$ cat src/rtl/matrix_scan.sv
// ============================================================================
// Module  : matrix_scan
// Brief   : HUB75 64x32 1/16-scan controller with binary-coded modulation.
// Revision: 1.0
// ============================================================================
`default_nettype none

module matrix_scan #(
  parameter int FETCH_WAIT = 4,
  parameter int BASE_TICKS = 8,
  parameter int PLANES     = 5
) (
  input  logic        clk_in,
  input  logic        reset,
  input  logic [15:0] rgb565_top,
  input  logic [15:0] rgb565_bottom,
  output logic [5:0]  column_address,
  output logic [3:0]  row_address,
  output logic        pixel_load_start,
  output logic [2:0]  rgb1,
  output logic [2:0]  rgb2,
  output logic        hub75_clk,
  output logic        hub75_latch,
  output logic        hub75_oe_n,
  output logic [3:0]  row_select,
  output logic        frame_start
);

  localparam int c_PLANE_W   = (PLANES > 1) ? $clog2(PLANES) : 1;
  localparam int c_FCNT_W    = (FETCH_WAIT > 0) ? $clog2(FETCH_WAIT + 1) : 1;
  localparam int c_MAX_TICKS = BASE_TICKS << (PLANES - 1);
  localparam int c_TIMER_W   = $clog2(c_MAX_TICKS + 1);

  localparam logic [2:0] c_FETCH     = 3'd0;
  localparam logic [2:0] c_SHIFT_LO  = 3'd1;
  localparam logic [2:0] c_SHIFT_HI  = 3'd2;
  localparam logic [2:0] c_WAIT_DISP = 3'd3;
  localparam logic [2:0] c_BLANK     = 3'd4;
  localparam logic [2:0] c_LATCH     = 3'd5;
  localparam logic [2:0] c_UNBLANK   = 3'd6;

  localparam logic [c_FCNT_W-1:0]  c_FETCH_LAST = c_FCNT_W'(FETCH_WAIT);
  localparam logic [c_PLANE_W-1:0] c_PLANE_LAST = c_PLANE_W'(PLANES - 1);
  localparam logic [c_TIMER_W-1:0] c_BASE       = c_TIMER_W'(BASE_TICKS);

  logic [2:0]           r_state;
  logic [c_FCNT_W-1:0]  r_fcnt;
  logic [5:0]           r_col;
  logic [3:0]           r_row;
  logic [c_PLANE_W-1:0] r_plane;
  logic [c_TIMER_W-1:0] r_timer;
  logic [2:0]           r_rgb1;
  logic [2:0]           r_rgb2;
  logic [3:0]           r_row_sel;

  logic [3:0] w_pidx;
  logic [2:0] w_top_bits;
  logic [2:0] w_bot_bits;
  logic       w_last_plane;
  logic       w_unused;

  // Green LSB (bit 5) never reaches the panel: green is reduced to 5 bits.
  assign w_pidx       = 4'(r_plane);
  assign w_top_bits   = {rgb565_top[w_pidx], rgb565_top[4'd6 + w_pidx], rgb565_top[4'd11 + w_pidx]};
  assign w_bot_bits   = {rgb565_bottom[w_pidx], rgb565_bottom[4'd6 + w_pidx],
                         rgb565_bottom[4'd11 + w_pidx]};
  assign w_last_plane = (r_plane == c_PLANE_LAST);
  assign w_unused     = rgb565_top[5] ^ rgb565_bottom[5];

  always_ff @(posedge clk_in or posedge reset) begin
    if (reset) begin
      r_state   <= c_FETCH;
      r_fcnt    <= '0;
      r_col     <= '0;
      r_row     <= '0;
      r_plane   <= '0;
      r_timer   <= '0;
      r_rgb1    <= '0;
      r_rgb2    <= '0;
      r_row_sel <= '0;
    end else begin
      // Display timer runs independently so display of one plane overlaps shifting of the next.
      if (r_state == c_UNBLANK) begin
        r_timer <= c_BASE << r_plane;
      end else if (r_timer != '0) begin
        r_timer <= r_timer - 1'b1;
      end

      case (r_state)
        c_FETCH: begin
          if (r_fcnt == c_FETCH_LAST) begin
            r_fcnt  <= '0;
            r_rgb1  <= w_top_bits;
            r_rgb2  <= w_bot_bits;
            r_state <= c_SHIFT_LO;
          end else begin
            r_fcnt <= r_fcnt + 1'b1;
          end
        end
        c_SHIFT_LO: r_state <= c_SHIFT_HI;
        c_SHIFT_HI: begin
          if (r_col == 6'd63) begin
            r_state <= c_WAIT_DISP;
          end else begin
            r_col   <= r_col + 1'b1;
            r_state <= c_FETCH;
          end
        end
        c_WAIT_DISP: begin
          if (r_timer == '0) begin
            r_state <= c_BLANK;
          end
        end
        c_BLANK: r_state <= c_LATCH;
        c_LATCH: begin
          r_row_sel <= r_row;
          r_state   <= c_UNBLANK;
        end
        c_UNBLANK: begin
          if (w_last_plane) begin
            r_plane <= '0;
            r_row   <= r_row + 1'b1;
          end else begin
            r_plane <= r_plane + 1'b1;
          end
          r_col   <= '0;
          r_state <= c_FETCH;
        end
        default: r_state <= c_FETCH;
      endcase
    end
  end

  // Gated by reset so the request stays low while held in reset yet fires in the first cycle after.
  assign pixel_load_start = (r_state == c_FETCH) && (r_fcnt == '0) && !reset;
  assign column_address   = r_col;
  assign row_address      = r_row;
  assign rgb1             = r_rgb1;
  assign rgb2             = r_rgb2;
  assign hub75_clk        = (r_state == c_SHIFT_HI);
  assign hub75_latch      = (r_state == c_LATCH);
  assign hub75_oe_n       = (r_timer == '0);
  assign row_select       = r_row_sel;
  assign frame_start      = (r_state == c_UNBLANK) && (r_row == 4'd15) && w_last_plane;

endmodule

`default_nettype wire

$ cat config.mk
export PLATFORM = ihp-sg13g2
export DESIGN_NAME = matrix_scan
export DESIGN_NICKNAME = d
export VERILOG_FILES = /design/src/rtl/matrix_scan.sv
export SDC_FILE = /design/constraint.sdc
export NUM_CORES = 1
export LEC_CHECK = 0
export BUFFER_PORTS_ARGS = -buffer_cell sg13g2_buf_2
export CAP_MARGIN = 20
export CORE_ASPECT_RATIO = 1.75
export CORE_UTILIZATION = 47
export DETAILED_ROUTE_END_ITERATION = 10
export PLACE_DENSITY = 0.74
export SETUP_SLACK_MARGIN = 0.15
export SLEW_MARGIN = 5
export SYNTH_ARGS = -nofsm -noshare
export SYNTH_HDL_FRONTEND = slang
export SYNTH_SLANG_ARGS = --single-unit
$ cat constraint.sdc
create_clock -name clk_in -period 3.14 [get_ports clk_in]
set_input_delay 0.628 -clock clk_in [delete_from_list [all_inputs] [get_ports clk_in]]
set_output_delay 0.628 -clock clk_in [all_outputs]
set_load 0.02 [all_outputs]
==> results.md, run 1 <==
* YS warnings at 1
* First-pass GRT wire length at 11530 µm
* Number of synthesized register bits at 37
* Detailed Place HPWL at 5915 µm
* Clk_skew at roughly 0.0027 ns
* Residual DRC at 0
* RSZ-0062 raised after global routing: no
* Aggregate global-route resource usage at approximately 6.4%
* GP Congestion at about 0.52
* CORE AREA at 8419 µm²
* Die ar. at between 15000 and 20000 µm²
* Max-fanout violation count at 0
* CP max FO at 7
* Combinational Power Share at 5.0%
* Via count at 1785
* IO Port Bufs at 58
* Num CTS Buffers at 9
* Drt wl/cell at 25.09 µm
* # nets final at 325
* Power density over the cells at 191.7 nW/µm²
* Final core utilization at 54.78%
* Worst slack at placement at 1.338 ns
* Synth unique cells at 32
* Hold slack at approximately 0.29 ns
* Hold buffers post-CTS at 0
* Post-Route WL at 7327 µm
* Height of the die at 157.5 µm
* Worst slew pin tran at 0.2863 ns
* Clk pwr share at 23.4%
* Vias per cell at slightly above 6
* Post-CTS sizing at 0
* Die width at 105.0 µm
* Synthesized area per cell at 18.48 µm²
* Flop-to-flop setup slack at 1.54 ns
* TritonCTS sink count at 37
* Hold Path Depth at 2
* Leakage power at 261.4 nW
* Filler cells at 471
* Worst Setup EP: frame_start
* Switch share at 13.57%
* Final Instance Area at roughly 4600 µm²
* Share of cells above drive strength 1 at 24.66%
* Sequential power share at 71.6%
* Setup violators final at 0
* Tap cells at 0
* Crit end category: primary output
* Setup_tns at 0 ns
* Crit path time final at 2.043 ns
* Crit Path Class: register to primary output
* Placed cell areas at between 4000 and 5000 µm²
* # rows at 32
* Arr. time, crit path at 1.42 ns
* Layout area overhead at 14.50%
* Crit-path cells: nand3b_1 > nor4_2 > nand4_1 > nor2_1 > buf_2
* Final Max Tran Viols at 0
* Post-route setup slack at 1.097 ns
* TritonCTS clock tree: built
* HP Start: row_select[3]
* Initial Util at 47.84%
* Fmax at just under 0.5 GHz
* Tcrit/Tclk final at 65.07%
* Longest Clk Path Bufs at 2
* CP max-delay cell: nor4_2
* Max-capacitance violation count at 0
* Slew Limit Headroom at approximately nine tenths
* Worst setup SP type: register
* Switching power at 120.0 µW
* Initial drt markers at 135
* Worst setup path startpoint: r_state[1]
* GRT overflow at 0
* Vias in the first global route at 1823
* H-tree depth at 3
* Synth cell count leaders: 37 x dfrbpq_1, 34 x mux2_1, 18 x a21oi_1
* Post-Synthesis Cell Area at 4028 µm²
* R2R depth at 7
* CP required at 2.51 ns
* Hold crit path type: register to register
* Initial antenna violation count at 0
* Endpoints failing hold at 0
* Post-Synthesis Cells at 218
* Max VDD drop at 2.121 mV
* Root Buffer: buf_4
* Count leader, synth: dfrbpq_1
* Reg clk slew, reported paths at about 0.040 ns
* Fin cells at 292
* Placed cells at 280
* Sequential area share after synthesis at 45.00%
* Max incr delay on CP at ~0.28 ns
* Pwr Total at 884.2 µW
* Pin count of the biggest net entering global routing at 9
* Later-pin clock latency in the skew report at 0.22 ns
* # IOs at 59
* Worst r2r dst: rgb1[0]
* Status: finished clean
* ANT cells at 0
* Worst r2r src: r_plane[1]
* Final antenna-violating net count at 0
* Setup Buffers After CTS at 0
* Most common flop cell mapped by yosys: dfrbpq_1
* Share of the synthesized area in the top cell type at 45.00%
* Drt pass-1 iters at 4
* Largest area contributor in the netlist: dfrbpq_1
* Synthesized net count at 252
* Power Internal at 763.9 µW
* Synth area leaders: dfrbpq_1 45%, mux2_1 15%, a21oi_1 4.1%
## sequential cells by signal, summed over array words and instances, names as in the netlist
signal and count:
column_address 6, r_fcnt 3, r_plane 3, r_state 3
r_timer 8, rgb1 3, rgb2 3, row_address 4
row_select 4
## cells in the final DEF (no fill, tap or decap)
master     n
a21o_1     3
a21oi_1   18
a221oi_1   4
a22oi_1    1
and2_1     2
buf_1     13
buf_2     58
buf_4      9
dfrbpq_1  37
inv_1     14
inv_2      2
mux2_1    34
mux4_1     4
nand2_1    9
nand2b_1  11
nand3_1    9
nand3b_1   1
nand4_1    4
nor2_1    16
nor2b_1    3
nor3_1     6
nor3_2     1
nor4_1     2
nor4_2     2
o21ai_1   16
or2_1      2
or3_1      3
or4_1      2
xnor2_1    4
xor2_1     2
## cell type report
cell class	instances	area (µm²)	share of cell area, %
multi-input combinational	159	1958	42.45
clock buffer	9	130.6	2.832
sequential	37	1813	39.30
timing repair buffer	71	620.5	13.45
clock inverter	3	16.33	0.3541
inverter	13	74.39	1.613
## cells by family (layout without fill, tap and decap cells)
| logic type | after synthesis | in the layout | share of synthesized area (%) |
|---|---|---|---|
| simple gates | 73 | 73 | 17.03 |
| compound gates | 42 | 42 | 10.31 |
| mux | 38 | 38 | 19.10 |
| flops | 37 | 37 | 45.00 |
| buf+inv | 22 | 96 | 6.396 |
| xor+xnor | 6 | 6 | 2.162 |
## critical path: cells and delay by family, from the launching register on
family	cells	cell delay (ns)
buf+inv	1	0.12
flops	1	0.24
simple gates	4	0.85
## per-layer routing
| metal | up-vias | global-route usage [%] | routed length [µm] |
|---|---|---|---|
| Metal1 | 964 | - | - |
| Metal2 | 787 | 18.84 | 4531 |
| Metal3 | 34 | 8.168 | 2620 |
| Metal4 | 0 | 0.1189 | 175 |
| Metal5 | - | 0 | 0 |
## power by group through the flow
stage / sequential, mW / combinational [mW] / clock, mW
global route: 0.633 / 0.0476 / 0.235
detailed placement: 0.640 / 0.0443 / 0
global placement: 0.640 / 0.0427 / 0
floorplan: 0.642 / 0.0184 / 0
CTS: 0.633 / 0.0445 / 0.213
finish: 0.633 / 0.0441 / 0.207
## how the worst min path moves through the flow
| stage | end |
|---|---|
| floorplan | r_fcnt[1] |
| global placement | row_select[3] |
| detailed placement | row_select[3] |
| CTS | row_select[3] |
| global route | row_select[3] |
| finish | row_select[3] |
No activity file was read; power rests on OpenSTA's default activity.
==> inputs of run 2 (changes only) <==
--- a/config.mk
+++ b/config.mk
@@ -10,7 +10,7 @@
 export CORE_ASPECT_RATIO = 1.75
 export CORE_UTILIZATION = 47
 export DETAILED_ROUTE_END_ITERATION = 10
-export PLACE_DENSITY = 0.74
+export PLACE_DENSITY = 0.77
 export SETUP_SLACK_MARGIN = 0.15
 export SLEW_MARGIN = 5
 export SYNTH_ARGS = -nofsm -noshare
==> constraint.sdc (replaced) <==
create_clock -name clk_in -period 1.7 [get_ports clk_in]
set_input_delay 0.34 -clock clk_in [delete_from_list [all_inputs] [get_ports clk_in]]
set_output_delay 0.34 -clock clk_in [all_outputs]
set_load 0.02 [all_outputs]
==> run 2 against run 1 <==
Effect of this change:
- via count is 2.4% higher
- global-route usage increased by 0.13 points
- die area is the same
- sequential cell count unchanged
- non-clock buffer count up 5
- power grew 86%
- combinational power increased by 84%
- critical endpoint is now pixel_load_start
- cell count increased by 1.7%
==> results.md, run 2 (synthesis results as in run 1) <==
* CP required at 1.36 ns (was 2.51 ns)
* Residual DRC at 0 (unchanged)
* Initial Util at 47.84% (unchanged)
* TritonCTS clock tree: built (unchanged)
* RSZ-0062 raised after global routing: yes (was no)
* Crit-path cells: buf_1 > nor3_1 > nand2b_1 > nor4_1 > buf_2 (was nand3b_1 > nor4_2 > nand4_1 > nor2_1 > buf_2)
* GP Congestion at 0.5351 (was 0.5241)
* Aggregate global-route resource usage at 6.564% (was 6.430%)
* Die width at 105.0 µm (unchanged)
* CP max FO at 8 (was 7)
* Longest Clk Path Bufs at 2 (unchanged)
* TritonCTS sink count at 37 (unchanged)
* Pwr Total at 1.648 mW (was 884.2 µW)
* Pin count of the biggest net entering global routing at 9 (unchanged)
* Num CTS Buffers at 9 (unchanged)
* Leakage power at 264.6 nW (was 261.4 nW)
* Commonest non-fill, non-tap cell in the layout: buf_2 (unchanged)
* Drt wl/cell at 24.85 µm (was 25.09 µm)
* Stages on worst setup path at 5 (unchanged)
* Slew Limit Headroom at 87.39% (was 88.58%)
* Status: finished clean (unchanged)
* # IOs at 59 (unchanged)
* Power density over the cells at 353.9 nW/µm² (was 191.7 nW/µm²)
* Worst slew pin tran at 0.3163 ns (was 0.2863 ns)
* Max-fanout violation count at 0 (unchanged)
* Largest Register: r_timer (unchanged)
* Initial drt markers at 150 (was 135)
* Most frequent cells in the layout: 60 x buf_2, 35 x dfrbpq_1, 34 x mux2_1 (was 58 x buf_2, 37 x dfrbpq_1, 34 x mux2_1)
* Vias in the first global route at 1819 (was 1823)
* ANT cells at 0 (unchanged)
* Endpoints failing hold at 0 (unchanged)
* H-tree depth at 3 (unchanged)
* GRT overflow at 0 (unchanged)
* Share of cells above drive strength 1 at 25.59% (was 24.66%)
* IO Port Bufs at 58 (unchanged)
* Worst setup SP type: register (unchanged)
* R2R depth at 6 (was 7)
* # nets final at 330 (was 325)
* Vias per cell at 6.155 (was 6.113)
* Arr. time, crit path at 1.15 ns (was 1.42 ns)
* Layout area overhead at 15.59% (was 14.50%)
* Hold slack at 0.2856 ns (was 0.2884 ns)
* First-pass GRT wire length at 11720 µm (was 11530 µm)
* Hold buffers post-CTS at 0 (unchanged)
* Max VDD drop at 4.561 mV (was 2.121 mV)
* Final Max Tran Viols at 0 (unchanged)
* Number of flip-flops in the largest register at 8 (unchanged)
* Detailed Place HPWL at 5881 µm (was 5915 µm)
* Setup_tns at 0 ns (unchanged)
* Max-capacitance violation count at 0 (unchanged)
* Drt pass-1 iters at 4 (unchanged)
* Via count at 1828 (was 1785)
* CORE AREA at 8419 µm² (unchanged)
* Clk_skew at 0.003963 ns (was 0.002675 ns)
* Initial antenna violation count at 0 (unchanged)
* Height of the die at 157.5 µm (unchanged)
* Reg clk slew, reported paths at 0.04 ns (about the same)
* Worst path top cell family by delay: simple AND/OR/NAND/NOR gates (unchanged)
* # rows at 32 (unchanged)
* Max incr delay on CP at 0.22 ns (was 0.28 ns)
* Final core utilization at 55.30% (was 54.78%)
* Fmax at roughly 0.67 GHz
* Crit Path Class: register to primary output (unchanged)
* Setup violators final at 0 (unchanged)
* Tcrit/Tclk final at between 80 and 90%
* Later-pin clock latency in the skew report at 0.22 ns (about the same)
* Crit end category: primary output (unchanged)
* Crit path time final at between 1 and 1.5 ns
* CP max-delay cell: nor3_1 (was nor4_2)
* Root Buffer: buf_4 (unchanged)
* Final antenna-violating net count at 0 (unchanged)
* Hold Path Depth at 2 (unchanged)
* Tap cells at 0 (unchanged)
* WP buf/inv at 2 (was 1)
* Post-Route WL at 7381 µm (was 7327 µm)
* Hold crit path type: register to register (unchanged)
* Die ar. at 16530 µm² (unchanged)
-- run 2: worst paths after layout --
kind | start | end | slack [ns]
setup / recovery | r_state[2] | pixel_load_start | 0.21
hold / removal | row_select[3] | row_select[3] | 0.29
setup reg to reg | r_plane[1] | rgb2[0] | 0.36
hold reg to reg | row_select[3] | row_select[3] | 0.29
max in group asynchronous | reset | r_timer[5] | 0.81
min in group asynchronous | reset | r_timer[2] | 0.46
-- run 2: cell type report --
class	count	area (µm²)
clock buffer	9	130.6
clock inverter	3	16.33
fill	455	3763
inverter	13	74.39
multi-input combinational	159	1958
sequential	37	1816
timing repair buffer	76	660.4
-- run 2: what timing repair did --
action | in CTS | in global routing
gates resized for setup | 1 | 1
endpoints found under the setup margin | 2 | 3
pin swaps | 3 | 4
setup buffers | 3 | 0
-- run 2: report_power, final --
part	switching, mW	internal, mW
Combinational	0.0358	0.0454
Clock	0.198	0.199
Sequential	0.00235	1.17
-- run 2: per-layer routing --
layer	wire length (µm)	vias up	global-route usage (%)	share of wire [%]
Metal1	-	971	-	-
Metal2	4346	817	18.93	59
Metal5	0	-	0	0
Metal3	2810	40	8.658	38
Metal4	224	0	0	3.0
-- run 2: worst reg2reg max path: stages (launching register included) --
cell      delay (ns)
dfrbpq_1        0.27
buf_1           0.20
buf_2           0.18
mux2_1          0.20
a221oi_1        0.17
o21ai_1         0.09
mux2_1          0.12
-- run 2: per-stage QoR --
stage / instance area [µm²] / setup slack, ns / cells
after CTS: 4654 / 0.1306 / 297
after floorplan: 4028 / 0.3664 / 218
after global routing: 4656 / 0.08616 / 297
after detailed placement: 4483 / 0.3170 / 282
after global placement: 4483 / 0.3389 / 282
final: 4656 / 0.2115 / 297
==> inputs of run 3 (changes only) <==
--- a/config.mk
+++ b/config.mk
@@ -5,12 +5,12 @@
 export SDC_FILE = /design/constraint.sdc
 export NUM_CORES = 1
 export LEC_CHECK = 0
-export BUFFER_PORTS_ARGS = -buffer_cell sg13g2_buf_2
 export CAP_MARGIN = 20
 export CORE_ASPECT_RATIO = 1.75
 export CORE_UTILIZATION = 47
 export DETAILED_ROUTE_END_ITERATION = 10
-export PLACE_DENSITY = 0.77
+export DONT_BUFFER_PORTS = 1
+export PLACE_DENSITY = 0.68
 export SETUP_SLACK_MARGIN = 0.15
 export SLEW_MARGIN = 5
 export SYNTH_ARGS = -nofsm -noshare
==> run 3 against run 2 <==
Effect of this change:
- cell count shrank 19%
- first-iteration DRC count fell by 29%
- register-to-register slack improved by 0.06 ns
- critical path type unchanged
- critical path depth is the same
- sequential cell count unchanged
- cell area decreased by 11%
- combinational power is 47% lower
- sequential share of layout area grew 4.8 points
- count of clock-buffer cells in the layout unchanged
==> results.md, run 3 (synthesis results as in run 1) <==
* Final antenna-violating net count at 0 (unchanged)
* # IOs at 59 (unchanged)
* Hold crit path type: register to register (unchanged)
* R2R depth at 5 (was 6)
* Initial Util at 47.84% (unchanged)
* Worst slew pin tran at 0.3005 ns (was 0.3163 ns)
* Footprint of the multi-input gates at 1958 µm² (unchanged)
* Crit Path Class: register to primary output (unchanged)
* Longest Clk Path Bufs at 2 (unchanged)
* CP dominant cell by count: buf_1
* Hold buffers post-CTS at 0 (unchanged)
* Initial antenna violation count at 0 (unchanged)
* Clk_skew at 0.003051 ns (was 0.003963 ns)
* IO Port Bufs at 0 (was 58)
* Filler cells at 496 (was 455)
* GRT overflow at 0 (unchanged)
* Fmax at 0.6759 GHz (was 0.6718 GHz)
* Metal4 WL at 202 µm (was 224 µm)
* First-pass GRT wire length at 10990 µm (was 11720 µm)
* Initial drt markers at 107 (was 150)
* Hold Path Depth at 2 (unchanged)
* Share of cells above drive strength 1 at 7.054% (was 25.59%)
* CP max-delay cell: nor3_1 (unchanged)
* Top sig layer: Metal4 (unchanged)
* Max VDD drop at 3.307 mV (was 4.561 mV)
* TritonCTS clock tree: built (unchanged)
* Fin cells at 241 (was 297)
* CP required at 1.36 ns (about the same)
* Die width at 105.0 µm (unchanged)
* # nets final at 274 (was 330)
* Tap cells at 0 (unchanged)
* Drt pass-1 iters at 4 (unchanged)
* Metal3 Routed Length at 2764 µm (was 2810 µm)
* Storage element area at 1816 µm² (unchanged)
* Vias per cell at 6.701 (was 6.155)
* Most frequent cells in the layout: 35 x dfrbpq_1, 34 x mux2_1, 19 x buf_1 (was 60 x buf_2, 35 x dfrbpq_1, 34 x mux2_1)
* # rows at 32 (unchanged)
* Crit-path cells: buf_1 > nor3_1 > nand2b_1 > nor4_1 > buf_1 (was buf_1 > nor3_1 > nand2b_1 > nor4_1 > buf_2)
* Number of flip-flops in the largest register at 8 (unchanged)
* Placed cells at 227 (was 282)
* Setup violators final at 0 (unchanged)
* Residual DRC at 0 (unchanged)
* Max incr delay on CP at 0.22 ns (about the same)
* Largest Register: r_timer (unchanged)
* Max-capacitance violation count at 0 (unchanged)
* Max-fanout violation count at 0 (unchanged)
* Tcrit/Tclk final at 87.02% (was 87.56%)
* Arr. time, crit path at 1.14 ns (was 1.15 ns)
* Reg clk slew, reported paths at 0.04 ns (about the same)
* ANT cells at 0 (unchanged)
* Final Max Tran Viols at 0 (unchanged)
* Endpoints failing hold at 0 (unchanged)
* Setup_tns at 0 ns (unchanged)
* GP Congestion at 0.5669 (was 0.5351)
* Aggregate global-route resource usage at 6.392% (was 6.564%)
* CP max FO at 8 (unchanged)
* Leakage power at 285.3 nW (was 264.6 nW)
* CORE AREA at 8419 µm² (unchanged)
* Status: finished clean (unchanged)
* Crit path time final at 1.479 ns (was 1.489 ns)
* Num CTS Buffers at 9 (unchanged)
* Root Buffer: buf_4 (unchanged)
* H-tree depth at 3 (unchanged)
* Height of the die at 157.5 µm (unchanged)
* Later-pin clock latency in the skew report at 0.22 ns (about the same)
* Layout area overhead at 2.838% (was 15.59%)
* Drt wl/cell at 29.19 µm (was 24.85 µm)
* Crit end category: primary output (unchanged)
* Die ar. at 16530 µm² (unchanged)
* Slew Limit Headroom at 88.02% (was 87.39%)
* Worst setup SP type: register (unchanged)
* DRT Metal2 WL at 4068 µm (was 4346 µm)
* Power density over the cells at 388.7 nW/µm² (was 353.9 nW/µm²)
* Post-Route WL at 7035 µm (was 7381 µm)
* TritonCTS sink count at 37 (unchanged)
* Commonest non-fill, non-tap cell in the layout: dfrbpq_1 (was buf_2)
* Via count at 1615 (was 1828)
* Pin count of the biggest net entering global routing at 9 (unchanged)
* Detailed Place HPWL at 5765 µm (was 5881 µm)
* Vias in the first global route at 1636 (was 1819)
* RSZ-0062 raised after global routing: yes (unchanged)
## run 3: cell types whose count changed in the layout (fill, tap and decap cells not counted), sizes merged
cell	change
buf	-56
## run 3: what timing repair did
action | CTS | global route
setup buffers | 1 | 1
setup endpoints to repair | 1 | 2
resized for setup | 1 | 1
pin swaps | 2 | 1
## run 3: final timing paths
| check | from | to | slack (ns) |
|---|---|---|---|
| worst min register to register | r_timer[7] | r_timer[7] | 0.33 |
| worst min-delay path | r_timer[7] | r_timer[7] | 0.33 |
| max in group asynchronous | reset | r_fcnt[0] | 0.92 |
| worst max-delay path | r_state[2] | pixel_load_start | 0.22 |
| worst max register to register | r_plane[1] | rgb2[0] | 0.42 |
| min in group asynchronous | reset | column_address[1] | 0.42 |
## run 3: power by group
group          internal [mW]  switching, mW
Combinational         0.0229         0.0203
Sequential              1.17        0.00761
Clock                  0.199          0.193
Total                   1.39          0.221
## run 3: worst max-delay path, delay by kind of cell (launching register included)
kind | cells | cell delay [ns]
simple gates | 3 | 0.46
flops | 1 | 0.18
buf+inv | 2 | 0.28
## run 3: per-layer routing
metal	GRT usage, %	vias up
Metal2	18.81	716
Metal5	0	-
Metal3	7.946	32
Metal1	-	867
Metal4	0.2675	0
## run 3: stage by stage
step           hold slack (ns)  total power [mW]  cell area [µm²]  setup slack [ns]  utilization [%]
2_1_floorplan           0.2887             1.220             4028            0.3664                -
3_3_place_gp            0.3066             1.232             3977            0.3187            47.24
3_5_place_dp            0.3175             1.232             3977            0.2842            47.24
4_1_cts                 0.3287             1.624             4133            0.1663            49.09
5_1_grt                 0.3550             1.662             4142           0.03539            49.20
6_report                0.3287             1.610             4142            0.2206            49.20
## run 3: area by class of cell
| class | instances | area share [%] |
|---|---|---|
| multi-input combinational | 159 | 47.26 |
| sequential | 37 | 43.85 |
| timing repair buffer | 20 | 3.548 |
| clock buffer | 9 | 3.154 |
| inverter | 13 | 1.796 |
| clock inverter | 3 | 0.3942 |
